[src/rtl/trig_clk_pkg.sv]
// Shared definitions for the MMCM fine phase-shift controller: state encoding and default sizing.
package trig_clk_pkg;

  localparam int STEP_WIDTH_DEF     = 16;
  localparam int TIMEOUT_CYCLES_DEF = 255;

  typedef enum logic [1:0] {
    ST_IDLE  = 2'd0,
    ST_ISSUE = 2'd1,
    ST_WAIT  = 2'd2
  } state_e;

endpackage

[src/rtl/trig_clk_ps_watchdog.sv]
// psdone watchdog: counts cycles since the last psen and flags when the MMCM never answered.
module trig_clk_ps_watchdog
  import trig_clk_pkg::*;
#(
  parameter int pTIMEOUT_CYCLES = TIMEOUT_CYCLES_DEF
) (
  input  logic usb_clk,
  input  logic reset,
  input  logic clr,
  input  logic run,
  output logic expire
);

  localparam int CNT_W = $clog2(pTIMEOUT_CYCLES + 1);
  localparam logic [CNT_W-1:0] LAST = CNT_W'(pTIMEOUT_CYCLES - 1);

  logic [CNT_W-1:0] cnt_q, cnt_d;

  // The ISSUE cycle counts as elapsed cycle 1, so the state is IDLE exactly
  // pTIMEOUT_CYCLES cycles after psen.
  always_comb begin
    cnt_d = cnt_q;
    if (clr) begin
      cnt_d = CNT_W'(1);
    end else if (run && (cnt_q != LAST)) begin
      cnt_d = cnt_q + 1'b1;
    end
  end

  always_ff @(posedge usb_clk) begin
    if (reset) begin
      cnt_q <= '0;
    end else begin
      cnt_q <= cnt_d;
    end
  end

  assign expire = run && (cnt_q == LAST);

endmodule

[src/rtl/trig_clk_phase_ctrl.sv]
// Steps the MMCM fine phase shift one psen at a time until the applied offset reaches the target.
// Optional psdone watchdog is compiled in when TRIG_CLK_PS_TIMEOUT_EN is defined.
module trig_clk_phase_ctrl
  import trig_clk_pkg::*;
#(
  parameter int pSTEP_WIDTH     = STEP_WIDTH_DEF,
  parameter int pTIMEOUT_CYCLES = TIMEOUT_CYCLES_DEF
) (
  input  logic                   usb_clk,
  input  logic                   reset,
  input  logic [pSTEP_WIDTH-1:0] I_target,
  input  logic                   I_go,
  input  logic                   I_abort,
  input  logic                   I_locked,
  input  logic                   I_psdone,
  input  logic                   I_clear_error,
  output logic                   O_psen,
  output logic                   O_psincdec,
  output logic [pSTEP_WIDTH-1:0] O_current,
  output logic                   O_busy,
  output logic                   O_error
);

  state_e state_q, state_d;
  logic signed [pSTEP_WIDTH-1:0] target_q, target_d;
  logic signed [pSTEP_WIDTH-1:0] current_q, current_d;
  logic signed [pSTEP_WIDTH-1:0] tgt_in;
  logic psincdec_q, psincdec_d;
  logic abort_q, abort_d;
  logic error_q, error_d;
  logic err_set;
  logic go_eff;
  logic wd_expire;

  function automatic logic step_up(input logic signed [pSTEP_WIDTH-1:0] tgt,
                                   input logic signed [pSTEP_WIDTH-1:0] cur);
    return tgt > cur;
  endfunction

  // Two's-complement wrap at pSTEP_WIDTH is intentional.
  function automatic logic signed [pSTEP_WIDTH-1:0] step_next(
      input logic signed [pSTEP_WIDTH-1:0] cur, input logic up);
    return up ? cur + pSTEP_WIDTH'(1) : cur - pSTEP_WIDTH'(1);
  endfunction

  assign tgt_in = I_target;
  assign go_eff = I_go && !I_abort;

`ifdef TRIG_CLK_PS_TIMEOUT_EN
  trig_clk_ps_watchdog #(
    .pTIMEOUT_CYCLES(pTIMEOUT_CYCLES)
  ) u_watchdog (
    .usb_clk(usb_clk),
    .reset  (reset),
    .clr    (state_q == ST_ISSUE),
    .run    (state_q == ST_WAIT),
    .expire (wd_expire)
  );
`else
  assign wd_expire = 1'b0;
`endif

  always_comb begin
    state_d    = state_q;
    target_d   = target_q;
    current_d  = current_q;
    psincdec_d = psincdec_q;
    abort_d    = abort_q;
    err_set    = 1'b0;

    if (go_eff) begin
      target_d = tgt_in;
    end

    unique case (state_q)
      ST_IDLE: begin
        abort_d = 1'b0;
        if (go_eff) begin
          if (!I_locked) begin
            err_set = 1'b1;
          end else if (tgt_in != current_q) begin
            state_d    = ST_ISSUE;
            psincdec_d = step_up(tgt_in, current_q);
          end
        end
      end
      ST_ISSUE: begin
        if (!I_locked) begin
          state_d = ST_IDLE;
          abort_d = 1'b0;
          err_set = 1'b1;
        end else begin
          state_d = ST_WAIT;
          if (I_abort) abort_d = 1'b1;
        end
      end
      ST_WAIT: begin
        // Lock loss outranks a coincident psdone: the step is treated as lost.
        if (!I_locked) begin
          state_d = ST_IDLE;
          abort_d = 1'b0;
          err_set = 1'b1;
        end else if (I_psdone) begin
          current_d = step_next(current_q, psincdec_q);
          if (abort_q || I_abort || (current_d == target_d)) begin
            state_d = ST_IDLE;
            abort_d = 1'b0;
          end else begin
            state_d    = ST_ISSUE;
            psincdec_d = step_up(target_d, current_d);
          end
        end else if (wd_expire) begin
          state_d = ST_IDLE;
          abort_d = 1'b0;
          err_set = 1'b1;
        end else if (I_abort) begin
          abort_d = 1'b1;
        end
      end
      default: begin
        state_d = ST_IDLE;
        abort_d = 1'b0;
      end
    endcase

    if (err_set) begin
      error_d = 1'b1;
    end else if (I_clear_error) begin
      error_d = 1'b0;
    end else begin
      error_d = error_q;
    end
  end

  always_ff @(posedge usb_clk) begin
    if (reset) begin
      state_q    <= ST_IDLE;
      target_q   <= '0;
      current_q  <= '0;
      psincdec_q <= 1'b0;
      abort_q    <= 1'b0;
      error_q    <= 1'b0;
    end else begin
      state_q    <= state_d;
      target_q   <= target_d;
      current_q  <= current_d;
      psincdec_q <= psincdec_d;
      abort_q    <= abort_d;
      error_q    <= error_d;
    end
  end

  assign O_psen     = (state_q == ST_ISSUE);
  assign O_psincdec = psincdec_q;
  assign O_current  = current_q;
  assign O_busy     = (state_q != ST_IDLE);
  assign O_error    = error_q;

endmodule
[config.mk]
export PLATFORM = ihp-sg13g2
export DESIGN_NAME = trig_clk_phase_ctrl
export DESIGN_NICKNAME = d
export VERILOG_FILES = /design/src/rtl/trig_clk_pkg.sv /design/src/rtl/trig_clk_ps_watchdog.sv /design/src/rtl/trig_clk_phase_ctrl.sv
export SDC_FILE = /design/constraint.sdc
export NUM_CORES = 1
export LEC_CHECK = 0
export BUFFER_PORTS_ARGS = -buffer_cell sg13g2_buf_4
export CAP_MARGIN = 40
export CORE_ASPECT_RATIO = 1.1
export CORE_MARGIN = 20
export CORE_UTILIZATION = 50
export DETAILED_ROUTE_END_ITERATION = 10
export PLACE_DENSITY_LB_ADDON = 0.3
export REMOVE_ABC_BUFFERS = 1
export SLEW_MARGIN = 15
export SYNTH_ARGS = -nofsm -noshare
export SYNTH_HDL_FRONTEND = slang
export SYNTH_SLANG_ARGS = --single-unit
[constraint.sdc]
create_clock -name usb_clk -period 5.45 [get_ports usb_clk]
set_input_delay 0.545 -clock usb_clk [delete_from_list [all_inputs] [get_ports usb_clk]]
set_output_delay 0.545 -clock usb_clk [all_outputs]
set_load 0.005 [all_outputs]
==> impl_metrics.yaml <==
power_and_ir_drop:
  leakagePower_uw: 0.285
  powerDensity_nw_per_um2: 91.4
  peakVddDrop_uv: 795
clock_network:
  clockBufferDepth: 2
  cts-root-buf: "buf_4"
  cts_tree: "built"
  cts_setup_buffers: 0
  clk_pin_slew_ns: 0.04
  cts_htree_levels: 3
  cts_made_buffers: 9
  cts_hold_buf: 0
  clk_latency_ns: 0.23
  cts.repair.resized: 0
  cts.sinks: 37
cells_and_area:
  antennaDiodeCount: 0
  fill_cells: 589
  drive_gt1_share_pct: 11.6
  fin_nets: 504
  final_core_util_pct: 60.9
  fin_area_um2: 6440
  syn2layout_area_growth_pct: 16.4
placement:
  place_congestion: 0.510
  place_area_um2: 6290
  dp_hpwl_um: 9390
  port_buffers: 42
floorplanning:
  placementRows: 28
  start_util_pct: 52.3
  taps: 0
  core_area_um2: 10600
  io_pins: 43
  die_h_um: 150
  die_area_um2: 21100
  fp.dieW_um: 140
yosys:
  ys_types: 32
  avgSynthCellArea_um2: 14.0
  synth_seq_area_share_pct: 32.8
  ys.flop_type: "dfrbpq_1"
  synth.area.top_cells: "dfrbpq_1, xnor2_1, nor2_1"
  synth_seq_cells: 37
  yosysMostFrequentCell: "nor2_1"
  yosys-top-cells-count: "nor2_1, xnor2_1, dfrbpq_1, inv_1"
  synth_top_area_cell: "dfrbpq_1"
  synth_area_um2: 5530
  synth_top_area_share_pct: 32.8
  netlist_instances: 396
  ys_warn_count: 1
timing:
  tightest_slew_ns: 0.322
  relSlewSlack_pct: 87.1
  finalCritPeriodShare_pct: 42.4
  tns_ns: 0
  fin_skew_ns: 0.00529
  setup_viol: 0
  final-hold-violation-count: 0
  post-route-min-period_ns: 2.31
  drv_fanout: 0
  rsz0062_at_grt: "false"
  timing.final.max_slew_violations: 0
  fmax_mhz: 433
route:
  wire_per_inst_um: 23.9
  wl_metal3_um: 4820
  route.metal4.wl_um: 414
  drt_iter0_drc: 273
  top_layer: "Metal5"
  via_per_inst: 6.01
  first_pass_iters: 4
  wirelength_metal2_um: 6240
  num_vias: 2898
  ant_nets: 0
  wirelength_um: 11500
  drc: 0
worst_setup_path:
  path_buf_inv: 1
  max_stage_delay_ns: 0.32
  path_delay_family: "simple AND/OR/NAND/NOR gates"
  crit_path_cell_trace: "buf_1 -> nand4_1 -> nor4_2 -> a22oi_1 -> mux2_1 -> nand3_1 -> nor4_1 -> nand4_1 -> nand3_1 -> nor2_1 -> a221oi_1"
  critPathSlowestCell: "nor4_2"
  worstSetupEndpointType: "flop"
  cp.arrival_ns: 2.41
  critPathKind: "flop to flop"
  startpoint_type: "flop"
  critPathMaxFanout: 8
  timing.critical_path.required_ns: 5.54
global_route:
  gr-total-overflow: 0
  grt_pass1_vias: 2874
  grt_max_degree: 9
  antenna_found_initial: 0
  track_usage_pct: 7.77
  grt_pass1_wl_um: 18300
run_status:
  status: "finished, final reports clean"
run:
  cap_violations: 0
worst_hold_path:
  hold_class: "flop to flop"
-- metrics by stage --
step | power, uW | cells | setup slack (ns) | hold slack [ns]
CTS | 591 | 482 | 3.13 | 0.320
global route | 611 | 482 | 2.87 | 0.352
floorplan | 434 | 403 | 3.26 | 0.278
detailed placement | 464 | 470 | 2.93 | 0.308
finish | 588 | 482 | 3.14 | 0.312
global placement | 462 | 470 | 3.02 | 0.298
-- cell type report --
cell class	instances	area (um^2)	share of cell area [%]
clock inverters	3	16.3	0.254
repair buffers	67	791	12.3
multi-input cells	306	3290	51.1
clock buffers	9	131	2.03
inverters	23	125	1.95
flip-flops and latches	37	1810	28.2
tie cells	37	269	4.17
-- layout by cell type (no fill, tap or decap), types with 19 or more instances in the layout --
cell type and instances:
inv_1 26, xnor2_1 42, nor2b_1 19, tiehi 37, buf_4 51, buf_1 25
dfrbpq_1 37, o21ai_1 19, nor2_1 54
-- per-layer routing --
metal / vias to the layer above / track usage, %
Metal5: - / 0
Metal4: 3 / 0
Metal3: 76 / 11.2
Metal2: 1301 / 21.3
Metal1: 1518 / -
-- final timing paths --
check / from / to / slack (ns) / depth (start not counted)
hold reg to reg: O_error / O_error / 0.31 / 2
setup / recovery: O_current[8] / O_psincdec / 3.14 / 11
setup reg to reg: O_current[8] / O_psincdec / 3.14 / 11
hold / removal: O_error / O_error / 0.31 / 2
-- worst reg2reg max path: cells and delay by family, from the launching register on --
kind / cells / stage delay (ns)
multiplexers: 1 / 0.23
flip-flops: 1 / 0.26
AND/OR/NAND/NOR: 7 / 1.13
AO/OA/AOI/OAI: 2 / 0.35
buffers and inverters: 1 / 0.20
-- power by group --
part / switching, uW / internal (uW)
clock: 65.1 / 62.1
sequential: 2.06 / 375
combinational: 45.3 / 38.4
-- state kept, by name, indices dropped and copies added (netlist names) --
name and count:
O_current 16, O_error 1, state_q 2, target_q 16, abort_q 1, O_psincdec 1
-- kinds of logic (layout without fill, tap and decap cells) --
logic type | Yosys count | count (layout) | share of synthesized area (%)
simple gates | 184 | 184 | 31.1
flops | 37 | 37 | 32.8
buf+inv | 52 | 102 | 7.52
mux | 15 | 15 | 4.92
compound gates | 58 | 58 | 10.6
xor+xnor | 49 | 49 | 12.9
other cells | 1 | 37 | 0.131
No activity file was read; power rests on OpenSTA's default activity.
